$ cat src/rtl/time_digit_counter_if.sv
`default_nettype none
// ============================================================================
// Module   : time_digit_counter_if
// Brief    : Control/status bundle of one time-field counter.
// Revision : 1.0  initial release
// ============================================================================
interface time_digit_counter_if #(
  parameter int WIDTH = 7
);
  logic             tick;
  logic             dir;
  logic             load;
  logic [WIDTH-1:0] load_val;
  logic             adj;
  logic [WIDTH-1:0] count;
  logic [3:0]       tens;
  logic [3:0]       ones;
  logic             carry_out;
  logic             borrow_out;
  logic             at_limit;
  logic             load_err;

  modport master (
    output tick, dir, load, load_val, adj,
    input  count, tens, ones, carry_out, borrow_out, at_limit, load_err
  );

  modport slave (
    input  tick, dir, load, load_val, adj,
    output count, tens, ones, carry_out, borrow_out, at_limit, load_err
  );
endinterface
`default_nettype wire

$ cat src/rtl/time_digit_counter.sv
`default_nettype none
// ============================================================================
// Module   : time_digit_counter
// Brief    : Modulo-N up/down time-field counter with load, adjust,
//            carry/borrow chaining and registered BCD digits.
// Revision : 1.0  initial release
// ============================================================================
module time_digit_counter #(
  parameter int MODULO      = 60,
  parameter int WIDTH       = 7,
  parameter int RESET_VALUE = 0
) (
  input  wire logic            clk_1Hz,
  input  wire logic            rst,
  time_digit_counter_if.slave  bus
);

  localparam logic [WIDTH-1:0] c_MAX        = WIDTH'(MODULO - 1);
  localparam logic [WIDTH-1:0] c_RESET      = WIDTH'(RESET_VALUE);
  localparam logic [WIDTH:0]   c_MOD_EXT    = (WIDTH + 1)'(MODULO);
  localparam logic [3:0]       c_RESET_TENS = 4'(RESET_VALUE / 10);
  localparam logic [3:0]       c_RESET_ONES = 4'(RESET_VALUE % 10);

  if (MODULO < 2 || MODULO > 100) begin : g_bad_modulo
    $error("time_digit_counter: MODULO out of range 2..100");
  end
  if ((2 ** WIDTH) < MODULO) begin : g_bad_width
    $error("time_digit_counter: WIDTH too small for MODULO");
  end
  if (RESET_VALUE < 0 || RESET_VALUE >= MODULO) begin : g_bad_reset
    $error("time_digit_counter: RESET_VALUE must be below MODULO");
  end

  logic [WIDTH-1:0] r_count;
  logic [3:0]       r_tens;
  logic [3:0]       r_ones;
  logic             r_carry;
  logic             r_borrow;
  logic             r_load_err;

  logic             w_at_max;
  logic             w_at_zero;
  logic             w_load_ok;
  logic [WIDTH-1:0] w_step_up;
  logic [WIDTH-1:0] w_step_dn;
  logic [WIDTH-1:0] w_next_count;
  logic             w_carry;
  logic             w_borrow;
  logic             w_load_err;
  logic [31:0]      w_next_ext;
  logic [3:0]       w_next_tens;
  logic [3:0]       w_next_ones;

  assign w_at_max  = (r_count == c_MAX);
  assign w_at_zero = (r_count == '0);
  assign w_load_ok = ({1'b0, bus.load_val} < c_MOD_EXT);
  assign w_step_up = w_at_max  ? '0    : r_count + WIDTH'(1);
  assign w_step_dn = w_at_zero ? c_MAX : r_count - WIDTH'(1);

  // Only the highest-priority request acts; adjust wraps silently so that
  // setting one field never ripples into the field above.
  always_comb begin
    w_next_count = r_count;
    w_carry      = 1'b0;
    w_borrow     = 1'b0;
    w_load_err   = 1'b0;
    if (bus.load) begin
      if (w_load_ok) begin
        w_next_count = bus.load_val;
      end else begin
        w_load_err = 1'b1;
      end
    end else if (bus.adj) begin
      w_next_count = bus.dir ? w_step_up : w_step_dn;
    end else if (bus.tick) begin
      if (bus.dir) begin
        w_next_count = w_step_up;
        w_carry      = w_at_max;
      end else begin
        w_next_count = w_step_dn;
        w_borrow     = w_at_zero;
      end
    end
  end

  // Digits are derived from the next count so they line up with count.
  assign w_next_ext  = 32'(w_next_count);
  assign w_next_tens = 4'(w_next_ext / 32'd10);
  assign w_next_ones = 4'(w_next_ext % 32'd10);

  always_ff @(posedge clk_1Hz) begin
    if (rst) begin
      r_count    <= c_RESET;
      r_tens     <= c_RESET_TENS;
      r_ones     <= c_RESET_ONES;
      r_carry    <= 1'b0;
      r_borrow   <= 1'b0;
      r_load_err <= 1'b0;
    end else begin
      r_count    <= w_next_count;
      r_tens     <= w_next_tens;
      r_ones     <= w_next_ones;
      r_carry    <= w_carry;
      r_borrow   <= w_borrow;
      r_load_err <= w_load_err;
    end
  end

  assign bus.count      = r_count;
  assign bus.tens       = r_tens;
  assign bus.ones       = r_ones;
  assign bus.carry_out  = r_carry;
  assign bus.borrow_out = r_borrow;
  assign bus.load_err   = r_load_err;
  assign bus.at_limit   = bus.dir ? w_at_max : w_at_zero;

endmodule
`default_nettype wire

$ cat src/flat_wrapper.sv
// flat-port wrapper written by rule: the top's interface ports become plain ports
module time_digit_counter_flat 
#(
  parameter int MODULO      = 60,
  parameter int WIDTH       = 7,
  parameter int RESET_VALUE = 0
)
  (clk_1Hz, rst, bus_tick, bus_dir, bus_load, bus_load_val, bus_adj, bus_count, bus_tens, bus_ones, bus_carry_out, bus_borrow_out, bus_at_limit, bus_load_err);
  time_digit_counter_if #(.WIDTH(WIDTH)) bus_i ();
  input  wire logic clk_1Hz;
  input  wire logic rst;
  input wire logic [$bits(bus_i.tick)-1:0] bus_tick;
  input wire logic [$bits(bus_i.dir)-1:0] bus_dir;
  input wire logic [$bits(bus_i.load)-1:0] bus_load;
  input wire logic [$bits(bus_i.load_val)-1:0] bus_load_val;
  input wire logic [$bits(bus_i.adj)-1:0] bus_adj;
  output wire logic [$bits(bus_i.count)-1:0] bus_count;
  output wire logic [$bits(bus_i.tens)-1:0] bus_tens;
  output wire logic [$bits(bus_i.ones)-1:0] bus_ones;
  output wire logic [$bits(bus_i.carry_out)-1:0] bus_carry_out;
  output wire logic [$bits(bus_i.borrow_out)-1:0] bus_borrow_out;
  output wire logic [$bits(bus_i.at_limit)-1:0] bus_at_limit;
  output wire logic [$bits(bus_i.load_err)-1:0] bus_load_err;
  assign bus_i.tick = bus_tick;
  assign bus_i.dir = bus_dir;
  assign bus_i.load = bus_load;
  assign bus_i.load_val = bus_load_val;
  assign bus_i.adj = bus_adj;
  assign bus_count = bus_i.count;
  assign bus_tens = bus_i.tens;
  assign bus_ones = bus_i.ones;
  assign bus_carry_out = bus_i.carry_out;
  assign bus_borrow_out = bus_i.borrow_out;
  assign bus_at_limit = bus_i.at_limit;
  assign bus_load_err = bus_i.load_err;
  time_digit_counter #(.MODULO(MODULO), .WIDTH(WIDTH), .RESET_VALUE(RESET_VALUE)) u_core (.clk_1Hz(clk_1Hz), .rst(rst), .bus(bus_i));
endmodule
$ cat config.mk
export PLATFORM = asap7
export DESIGN_NAME = time_digit_counter_flat
export DESIGN_NICKNAME = d
export VERILOG_FILES = /design/src/rtl/time_digit_counter_if.sv /design/src/rtl/time_digit_counter.sv /design/src/flat_wrapper.sv
export SDC_FILE = /design/constraint.sdc
export NUM_CORES = 1
export LEC_CHECK = 0
export ABC_AREA = 1
export BUFFER_PORTS_ARGS = -buffer_cell BUFx2_ASAP7_75t_R
export CAP_MARGIN = 15
export CELL_PAD_IN_SITES_DETAIL_PLACEMENT = 0
export CELL_PAD_IN_SITES_GLOBAL_PLACEMENT = 1
export CORE_MARGIN = 1
export CORE_UTILIZATION = 44
export CORNER = TC
export CTS_CLUSTER_DIAMETER = 50
export DETAILED_ROUTE_END_ITERATION = 12
export PLACE_DENSITY = 0.86
export REMOVE_ABC_BUFFERS = 1
export SLEW_MARGIN = 5
export SYNTH_ARGS = -nofsm -noshare
export SYNTH_HDL_FRONTEND = slang
export SYNTH_SLANG_ARGS = --single-unit
$ cat constraint.sdc
# times in ps, capacitances in fF
create_clock -name clk_1Hz -period 545 [get_ports clk_1Hz]
set_input_delay 109 -clock clk_1Hz [delete_from_list [all_inputs] [get_ports clk_1Hz]]
set_output_delay 109 -clock clk_1Hz [all_outputs]
set_load 0.5 [all_outputs]
Word level (Yosys, flattened, before mapping)
Cells that the tools add are included.

storage, ports and cells
  bits in registers = 18
  latch bits = 0
  RAM bits = 0
  ROM bits = 0
  input bits = 13
  output and inout port bits = 19
  logic and storage cells = 28
  memories = 0

operators by class
  add/sub/neg operators = 2
  multiply operators = 0
  divide/modulo/power cells = 2
  magnitude comparators = 1
  eq/ne operators = 1
  shift operators = 0
  multiplexer cells = 9
  bitwise logic cells = 3
  reductions and logical operators = 4

operators with widths
  operator                                                                  count
  7-bit two-way mux                                                         7
  7-bit by 4-bit divider with 32-bit output (second input constant)         1
  7-bit by 4-bit remainder unit with 32-bit output (second input constant)  1
  5-bit OR reduction                                                        2
  7-bit by 1-bit adder with 7-bit output (second input constant)            1
  7-bit by 6-bit == test with 1-bit output (second input constant)          1
  7-bit logical NOT                                                         1
  7-bit by 6-bit < comparator with 1-bit output (second input constant)     1
  7-bit by 1-bit subtractor with 7-bit output (second input constant)       1
  1-bit inverter                                                            3
  1-bit two-way mux                                                         2
  2-bit OR reduction                                                        1

Depth between registers and ports, before layout
Gate-level depths: netlist of run 1.

  depth after elaboration = 7
  depth in mapped cells = 19
  depth with buffers taken out = 18

Worst setup path after synthesis of run 1
OpenSTA, ideal clock, no wires.

  path type = input-to-reg
  start point = input bus_load
  end point = register u_core.r_ones[2], in the netlist u_core.bus.ones[2]
  setup time = 21.6 ps
  arrival = 465.0 ps
  required time = 523.4 ps
  path slack = 58.4 ps
  stages = 16
  path buffers = 1
  cell sequence = BUFx6f > INVx1 > NOR2x1 > AND2x2 > INVx1 > OAI21x1 > NAND3x1 > OAI21x1 > INVx1 > OAI21x1 > NAND2x1 > AND3x2 > NOR2x1 > XOR2x2 > OAI21x1 > AOI21x1

between the ends
  cells in the longest elaborated chain, start to end = 2

RTL lines
  item                                              line                       RTL
  start, declared                                   flat_wrapper.sv:14         input wire logic [$bits(bus_i.load)-1:0] bus_load;
  7-bit two-way mux                                 time_digit_counter.sv:67   if (bus.load) begin
  7-bit by 4-bit remainder unit with 32-bit output  time_digit_counter.sv:89   assign w_next_ones = 4'(w_next_ext % 32'd10);
  end signal, assigned                              time_digit_counter.sv:95   r_ones <= c_RESET_ONES;
  end signal, assigned                              time_digit_counter.sv:102  r_ones <= w_next_ones;
  end, declared                                     time_digit_counter.sv:36   logic [3:0] r_ones;

Every way passes these cells.
A chain may end at the register's enable or synchronous reset.

Final worst setup path of run 1
  start point = register u_core.r_count[1], in the netlist u_core.bus.count[1]
  end point = register u_core.r_ones[2], in the netlist u_core.bus.ones[2]

between the ends
  cells in the longest elaborated chain, start to end = 7
  elaborated cells on any way between the ends = 12
  those cells by class = 2 x add/sub; 1 x div; 1 x eq/ne; 7 x mux; 1 x reduce/logical

RTL lines
  item                                                                 line                                                RTL
  start, declared                                                      time_digit_counter.sv:34                            logic [WIDTH-1:0] r_count;
  start signal, assigned                                               time_digit_counter.sv:93                            r_count <= c_RESET;
  start signal, assigned                                               time_digit_counter.sv:100                           r_count <= w_next_count;
  7-bit by 1-bit subtractor with 7-bit output (tied with other cells)  time_digit_counter.sv:58                            assign w_step_dn = w_at_zero ? c_MAX : r_count - WIDTH'(1);
  7-bit two-way mux, on equally long branches                          time_digit_counter.sv:58, time_digit_counter.sv:57
  7-bit two-way mux                                                    time_digit_counter.sv:74, time_digit_counter.sv:76
  7-bit two-way mux                                                    time_digit_counter.sv:75                            end else if (bus.tick) begin
  7-bit two-way mux                                                    time_digit_counter.sv:73                            end else if (bus.adj) begin
  7-bit two-way mux *                                                  time_digit_counter.sv:67
  7-bit by 4-bit remainder unit with 32-bit output *                   time_digit_counter.sv:89

Mark *: on every way between the ends. The rest lies on a longest branch, timed or not.

==> results of run 1 <==
worst max-delay path: stages (launching register included):
cell and delay, ps:
DFFHQNx1 87, NOR2x2 42, NAND2x2 27, INVx2 12
AOI21x1 24, NAND2x1 16, NAND2x1 15, AOI21x1 27
INVx4 25, NOR2x1 16, AO21x1 29, NOR2x2 20
INVx4 13, OR3x1 35, AND3x1 38, AOI21x1 29
NAND2x1 15, AOI21x1 12
metrics by stage:
| stage | util, % | std cells | instance area, um2 |
|---|---|---|---|
| 2_1_floorplan | - | 244 | 26.8 |
| 6_report | 50.6 | 342 | 31.4 |
| 3_3_place_gp | 50.1 | 338 | 31.1 |
| 4_1_cts | 50.6 | 342 | 31.4 |
| 5_1_grt | 50.6 | 342 | 31.4 |
| 3_5_place_dp | 50.1 | 338 | 31.1 |
worst max-delay path by stage:
stage                         endpoint                start
floorplan           u_core.bus.ones[2]      bus_load_val[5]
global placement    u_core.bus.ones[2]      bus_load_val[4]
detailed placement  u_core.bus.ones[2]      bus_load_val[4]
CTS                 u_core.bus.ones[2]  u_core.bus.count[1]
global route        u_core.bus.ones[2]  u_core.bus.count[1]
finish              u_core.bus.ones[2]  u_core.bus.count[1]
cells by family after synthesis:
kind of cell,share of synthesized area (%)
buffers and inverters,13.1
AO/OA/AOI/OAI,28.8
flip-flops,17.6
XOR/XNOR,3.99
AND/OR/NAND/NOR,36.5
power groups by stage:
stage / clock [mW] / combinational [mW] / sequential, mW
after global placement: 0 / 0.0859 / 0.0504
after detailed placement: 0 / 0.0864 / 0.0504
after floorplan: 0 / 0.0706 / 0.0501
after global routing: 0.0206 / 0.0909 / 0.0490
final: 0.0193 / 0.0861 / 0.0487
after CTS: 0.0196 / 0.0865 / 0.0487
per-layer routing:
layer  wire length [um]  vias to the layer above  GRT usage [%]
M6                    0                        0              0
M1                    -                      864              -
M4                   46                       18           1.44
M2                  219                     1071           15.5
M5                   12                        0           1.54
M3                  244                       98           13.3
M7                    0                        -              0
flip-flops by register name (all words and copies together), names as in the netlist:
signal                 flops
u_core.bus.borrow_out      1
u_core.bus.carry_out       1
u_core.bus.count           7
u_core.bus.load_err        1
u_core.bus.ones            3
u_core.bus.tens            4
cells in the mapped netlist, types with 7 or more instances:
| cell type | instances |
|---|---|
| XOR2x2 | 7 |
| OAI21x1 | 25 |
| NOR2x1 | 33 |
| AOI21x1 | 27 |
| OA21x2 | 8 |
| INVx1 | 37 |
| AO21x1 | 7 |
| NAND3x1 | 7 |
| NAND2x1 | 30 |
| DFFHQNx1 | 17 |
| AND2x2 | 10 |
cell type report:
cell class                 count  area (um2)
fill                         351        30.7
tap                           58        1.69
timing repair buffer          36        2.70
multi-input combinational    180        19.5
clock buffer                   4       0.292
sequential                    17        4.96
inverter                      47        2.30
==> impl_metrics.yaml, run 1 <==
global_routing:
  grt_pass1_vias: 1924
  grt_overflow: 0
  grt_max_degree: 12
  grt_usage_pct: 6.62
  grt_first_pass_wirelength_um: 859
worst_setup_path:
  r2r_end: "u_core.bus.ones[2]"
  worstPathArrival_ps: 535
  r2r_setup_slack_ps: 45
  end_kind: "flop"
  cp_max_fo: 9
  r2r-start: "u_core.bus.count[1]"
  crit_path_start_kind: "flop"
  required_ps: 579
  path_class: "flop to flop"
  worstRegToRegCells: 17
routing:
  drt-total-wl_um: 522
  detail_route.iter0.violations: 21
  drt_first_pass_iters: 4
  wl_per_cell_um: 1.53
  antenna_left: 0
  via_per_inst: 6.00
  num_vias: 2051
  drc: 0
power_and_ir_drop:
  ir_worst_vdd_mv: 0.994
  power_per_cell_area_nw_per_um2: 4900
  p_total_mw: 0.154
  leakage_nw: 24.1
  intPower_mw: 0.0857
  power_switching_mw: 0.0684
  switching_share_pct: 44.4
  clockPowerShare_pct: 12.6
  p_comb_share_pct: 55.8
  power_frac_seq_pct: 31.6
final_layout:
  fin_nets: 298
  drive_gt1_share_pct: 29.6
  synthToLayoutAreaGrowth_pct: 11.8
  mostFrequentLayoutCells: "INVx1, BUFx2, NOR2x1"
  diodes: 0
  final_common_cell: "INVx1"
logic_synthesis:
  yosysTopAreaCell: "DFFHQNx1"
  synth_ff_type: "DFFHQNx1"
  synth-seq-area-share_pct: 17.6
  synth.ff_latch_count: 17
  yosysTopAreaCellShare_pct: 17.6
  synth_cell_types: 30
  netlist_area_um2: 28.1
  netlist_instances: 256
  avgSynthCellArea_um2: 0.110
  ys_warn_count: 1
  async_reset_ff_share_pct: 0
  synthTopCellsByArea: "DFFHQNx1, AOI21x1, OAI21x1"
clock_network:
  ctsResizeCount: 0
  cts_setup_buffers: 0
  clockBufferDepth: 2
  cts.sinks: 17
  clkSlewWorstSetupHoldPaths_ps: 31
  cts_made_buffers: 3
  cts_tree: "built"
  cts-root-buf: "BUFx2"
  htreeDepth: 1
  hold_buffers: 0
  insertion_delay_ps: 45
place:
  dpl.hpwl_um: 451
  pre_cts_slack_ps: 29.9
  gp_congestion: 0.553
  portBuffers: 31
min_path:
  hp-class: "input pin to flop"
  hp-start: "rst"
  min_to: "u_core.bus.ones[2]"
  min_path_cells: 2
sta:
  slew_headroom_pct: 72.7
  rsz0062_at_grt: "no"
  finalMaxSlewViolations: 0
  skew_ps: 3.12
  fin_crit_sh_pct: 91.8
  fmaxAchievable_mhz: 2000
  setup_violations: 0
  tns_ps: 0
  tightest_slew_ps: 87.4
  hold_violations: 0
  hold_slack_ps: 93.8
  setup_ws_ps: 44.6
  min_period_ps: 500
floorplanning:
  die_x_um: 10.0
  die_area_um2: 99.9
  num_io_pins: 32
  initial_core_util_pct: 45.2
  design.core.area_um2: 62.2
  dieHeight_um: 10.0
  core.rowCount: 29
status:
  status: "finished clean"
job:
  maxCapViolCount: 0
No activity file was read; power rests on OpenSTA's default activity.
==> inputs of run 2 (changes only) <==
==> constraint.sdc (replaced) <==
# times in ps, capacitances in fF
create_clock -name clk_1Hz -period 545 [get_ports clk_1Hz]
set_input_delay 54.5 -clock clk_1Hz [delete_from_list [all_inputs] [get_ports clk_1Hz]]
set_output_delay 54.5 -clock clk_1Hz [all_outputs]
set_load 0.5 [all_outputs]
==> run 2 against run 1 <==
Critical endpoint unchanged; register-to-register slack better by 5 ps; worst hold slack worse by 56 ps; sequential share of layout area about the same; global-route usage about the same; total power up 4.0%; via count up 1.9%; utilization down 0.070 points; setup slack better by 5.5 ps; clock power up 34%; largest cell class unchanged; count of clock-buffer cells in the layout unchanged; combinational power about the same.
==> impl_metrics.yaml, run 2 (synthesis gave the netlist of run 1 again) <==
worst_setup_path:
  path_class: "flop to flop"
  cp-startpoint: "u_core.bus.count[1]"
  critPathMaxStageDelay_ps: 87
  crit_slowest_cell: "DFFHQNx1"
  critPathBufInv: 3
  required_ps: 580
  crit_path_start_kind: "flop"
  r2r-start: "u_core.bus.count[1]"
  end_kind: "flop"
  worstRegToRegCells: 17
  path_cells: "NOR2x2, NAND2x2, INVx2, AOI21x1, NAND2x1, NAND2x1, AOI21x1, INVx4, NOR2x1, AO21x1, NOR2x2, INVx4, OR3x1, AND3x1, AOI21x1, NAND2x1, AOI21x1"
  cp.depth: 17
  critPathTopFamily: "simple AND/OR/NAND/NOR gates"
  worstPathArrival_ps: 530
  cp_max_fo: 9
  crit_path_frequent_cell: "AOI21x1"
routing:
  wl_m4_um: 50
  antenna_left: 0
  drc: 0
  detail_route.iter0.violations: 39
  wl_m3_um: 242
  via_per_inst: 6.14
  wl_m2_um: 211
  drt-total-wl_um: 517
  wl_per_cell_um: 1.52
  num_vias: 2089
  drt_first_pass_iters: 2
sta:
  tns_ps: 0
  rsz0062_at_grt: "no"
  hold_violations: 0
  fin_crit_sh_pct: 90.8
  tightest_slew_ps: 82.2
  min_period_ps: 495
  slew_headroom_pct: 74.3
  skew_ps: 4.34
  setup_violations: 0
  finalMaxSlewViolations: 0
  fmaxAchievable_mhz: 2020
  hold_slack_ps: 37.7
power_and_ir_drop:
  switching_share_pct: 43.1
  power_frac_seq_pct: 30.2
  ir_worst_vdd_mv: 0.934
  clockPowerShare_pct: 16.2
  power_switching_mw: 0.0690
  leakage_nw: 24.1
  p_total_mw: 0.160
  intPower_mw: 0.0913
  p_comb_share_pct: 53.7
  power_per_cell_area_nw_per_um2: 5110
floorplanning:
  design.core.area_um2: 62.2
  num_io_pins: 32
  initial_core_util_pct: 45.2
  core.rowCount: 29
  die_area_um2: 99.9
  die_x_um: 10.0
  dieHeight_um: 10.0
final_layout:
  synthToLayoutAreaGrowth_pct: 11.6
  final_common_cell: "INVx1"
  post-route-util_pct: 50.5
  largest_reg_flops: 7
  fin_nets: 296
  mostFrequentLayoutCells: "INVx1, BUFx2, NOR2x1"
  drive_gt1_share_pct: 29.1
  diodes: 0
clock_network:
  cts_made_buffers: 3
  cts_tree: "built"
  ctsResizeCount: 0
  htreeDepth: 1
  cts.sinks: 17
  cts_setup_buffers: 0
  hold_buffers: 0
  insertion_delay_ps: 46
  clockBufferDepth: 2
  clkSlewWorstSetupHoldPaths_ps: 33
  cts-root-buf: "BUFx2"
place:
  gp_congestion: 0.546
  dpl.hpwl_um: 445
  portBuffers: 31
min_path:
  hp-class: "input pin to flop"
  min_path_cells: 2
  hp-start: "bus_dir"
global_routing:
  grt_first_pass_wirelength_um: 861
  grt_usage_pct: 6.60
  grt_overflow: 0
  grt_max_degree: 12
  grt_pass1_vias: 1913
job:
  maxCapViolCount: 0
status:
  status: "finished clean"
## run 2: cell types whose count changed in the layout (fill, tap and decap cells not counted)
cell / previous run / this run
BUFx2: 35 / 34
BUFx10: 0 / 1
BUFx3: 5 / 3
## run 2: final cells by class
type	instances	area [um2]
Clock buffer	4	0.423
Fill cell	336	30.8
Inverter	47	2.30
Multi-Input combinational cell	180	19.5
Sequential cell	17	4.96
Tap cell	58	1.69
Timing Repair Buffer	34	2.52
## run 2: per-layer routing
layer	vias to the layer above	global-route usage (%)	share of wire (%)
M7	-	0	0
M6	0	0	0
M5	0	1.67	2.5
M4	16	1.52	9.7
M3	107	13.0	47
M2	1106	15.6	41
M1	860	-	-
## run 2: final timing paths
| check | endpoint | slack [ps] |
|---|---|---|
| worst max-delay path | u_core.bus.ones[2] | 50 |
| worst min-delay path | u_core.bus.carry_out | 38 |
| worst max register to register | u_core.bus.ones[2] | 50 |
| worst min register to register | u_core.bus.count[0] | 106 |
## run 2: worst reg2reg max path, delay by kind of cell, from the launching register on
family | cells | stage delay, ps
AO/OA/AOI/OAI | 5 | 120
buffers and inverters | 3 | 51
flip-flops | 1 | 87
AND/OR/NAND/NOR | 9 | 227
## run 2: per-stage QoR
stage / cell area (um2) / instances / setup slack (ps)
after global routing: 31.4 / 340 / 27.6
final: 31.4 / 340 / 50.1
after detailed placement: 31.0 / 336 / 52.5
after floorplan: 26.8 / 244 / 74.2
after CTS: 31.4 / 340 / 52.4
after global placement: 31.0 / 336 / 51.4
## run 2: power groups by stage
stage	sequential, mW	clock [mW]	combinational [mW]
floorplan	0.0501	0	0.0706
global placement	0.0500	0	0.0862
detailed placement	0.0500	0	0.0862
CTS	0.0483	0.0268	0.0863
global route	0.0486	0.0276	0.0907
finish	0.0483	0.0259	0.0860
==> inputs of run 3 (changes only) <==
- GPL_ROUTABILITY_DRIVEN: not set -> 0
- SETUP_SLACK_MARGIN: not set -> 50.0
- clock period: 545 -> 470 ps (I/O delays scaled with it)
==> run 3 against run 2 <==
Cell count up 10%; final area up 12%; setup slack worse by 27 ps; largest power group unchanged.
==> impl_metrics.yaml, run 3 (synthesis gave the netlist of run 1 again) <==
routing:
  top_layer_used: "M5"
  wl_m3_um: 293
  antenna_left: 0
  num_vias: 2219
  wl_m2_um: 225
  drt-total-wl_um: 577
  detail_route.iter0.violations: 50
  drc: 0
  via_per_inst: 5.92
  wl_m4_um: 48
  drt_first_pass_iters: 3
  wl_per_cell_um: 1.54
sta:
  finalMaxSlewViolations: 0
  rsz0062_at_grt: "yes"
  setup_violations: 0
  hold_slack_ps: 28.8
  min_period_ps: 447
  skew_ps: 3.92
  fmaxAchievable_mhz: 2240
  tightest_slew_ps: 67.0
  slew_headroom_pct: 79.1
  fin_crit_sh_pct: 95.0
  hold_violations: 0
  tns_ps: 0
place:
  numPlacedInstances: 351
  dpl.hpwl_um: 464
  dpl_cell_area_um2: 32.3
  portBuffers: 31
final_layout:
  diodes: 0
  post-route-util_pct: 56.4
  mostFrequentLayoutCells: "INVx1, BUFx2, BUFx3"
  drive_gt1_share_pct: 40.4
  fin_nets: 331
  synthToLayoutAreaGrowth_pct: 24.7
  final_area_um2: 35.1
  fillers: 347
  final_cells: 375
  largest_reg_flops: 7
job:
  maxCapViolCount: 0
clock_network:
  clkSlewWorstSetupHoldPaths_ps: 35
  htreeDepth: 1
  cts_tree: "built"
  hold_buffers: 0
  cts-root-buf: "BUFx2"
  insertion_delay_ps: 46
  cts_made_buffers: 3
  clockBufferDepth: 2
  cts.sinks: 17
floorplanning:
  die_area_um2: 99.9
  dieHeight_um: 10.0
  initial_core_util_pct: 45.2
  num_io_pins: 32
  die_x_um: 10.0
  core.rowCount: 29
  design.core.area_um2: 62.2
global_routing:
  grt_first_pass_wirelength_um: 930
  grt_pass1_vias: 2043
  grt_overflow: 0
  grt_usage_pct: 7.21
  grt_max_degree: 12
worst_setup_path:
  cp.depth: 17
  cp-startpoint: "u_core.bus.count[0]"
  r2r-start: "u_core.bus.count[0]"
  path_cells: "NOR2x2, NAND2x2, INVx2, AOI21x1, AOI21x1, BUFx3, AOI21x1, NOR3x1, OAI21x1, OAI21x1, NAND2x1, OAI21x1, AOI21x1, NOR2x1, XOR2x2, OAI21x1, AOI21x1"
  r2r_end: "u_core.bus.ones[2]"
  cp_max_fo: 6
  required_ps: 503
  critPathBufInv: 2
  crit_path_start_kind: "flop"
  critPathTopFamily: "compound AO/OA/AOI/OAI gates"
  path_class: "flop to flop"
  crit_slowest_cell: "DFFHQNx1"
  worstRegToRegCells: 17
  end_kind: "flop"
  crit_path_end: "u_core.bus.ones[2]"
  critPathMaxStageDelay_ps: 78
  worstPathArrival_ps: 480
  crit_path_frequent_cell: "AOI21x1"
  r2r_setup_slack_ps: 23
power_and_ir_drop:
  switching_share_pct: 41.8
  clockPowerShare_pct: 15.2
  p_comb_share_pct: 57.3
  power_switching_mw: 0.0846
  intPower_mw: 0.118
  power_per_cell_area_nw_per_um2: 5780
  ir_worst_vdd_mv: 1.19
  leakage_nw: 30.9
  power_frac_seq_pct: 27.5
status:
  status: "finished clean"
min_path:
  hp-class: "input pin to flop"
run 3: changes by cell type in the layout (fill, tap and decap cells not counted), sizes merged:
cell / previous run / this run
BUF: 38 / 73
run 3: power by group through the flow:
stage                     sequential [mW]  clock, mW  combinational, mW
after detailed placement           0.0577          0              0.107
after global placement             0.0577          0              0.106
after global routing               0.0561     0.0323              0.122
after CTS                          0.0557     0.0310              0.116
after floorplan                    0.0581          0             0.0818
final                              0.0558     0.0308              0.116
run 3: how the worst min path moves through the flow:
| stage | startpoint | endpoint | slack [ps] | cells after the start |
|---|---|---|---|---|
| after floorplan | rst | u_core.bus.ones[1] | 42 | 1 |
| after global placement | rst | u_core.bus.ones[2] | 86 | 2 |
| after detailed placement | rst | u_core.bus.ones[2] | 86 | 2 |
| after CTS | rst | u_core.bus.ones[2] | 29 | 2 |
| after global routing | rst | u_core.bus.ones[2] | 29 | 2 |
| final | rst | u_core.bus.ones[2] | 29 | 2 |
run 3: worst reg2reg max path, stage delays in order, from the launching register on:
cell and delay [ps]:
DFFHQNx1 78, NOR2x2 36, NAND2x2 26, INVx2 12, AOI21x1 23, AOI21x1 22, BUFx3 23, AOI21x1 14
NOR3x1 16, OAI21x1 29, OAI21x1 16, NAND2x1 21, OAI21x1 19, AOI21x1 21, NOR2x1 18, XOR2x2 36
OAI21x1 11, AOI21x1 12
run 3: metal layers:
| layer | GRT usage [%] | vias to the layer above |
|---|---|---|
| M2 | 15.8 | 1165 |
| M3 | 15.8 | 107 |
| M5 | 1.59 | 0 |
| M4 | 1.23 | 17 |
| M6 | 0 | 0 |
| M1 | - | 930 |
| M7 | 0 | - |
run 3: area by class of cell:
cell class	count	area [um2]	area share, %
Clock buffer	4	0.423	1.21
Inverter	47	2.35	6.69
Multi-Input combinational cell	180	19.7	56.1
Sequential cell	17	5.03	14.3
Tap cell	58	1.69	4.82
Timing Repair Buffer	69	5.90	16.8
run 3: through the flow:
stage,power [mW],worst slack [ps]
2_1_floorplan,0.140,-0.767
3_3_place_gp,0.164,8.71
3_5_place_dp,0.164,8.06
4_1_cts,0.202,28.8
5_1_grt,0.210,6.64
6_report,0.203,23.5
run 3: repair_timing:
item	in CTS	in global routing
setup buffers	14	6
setup endpoints to repair	4	4
resized for setup	14	0
hold endpoints to repair	0	0
pin swaps	25	10
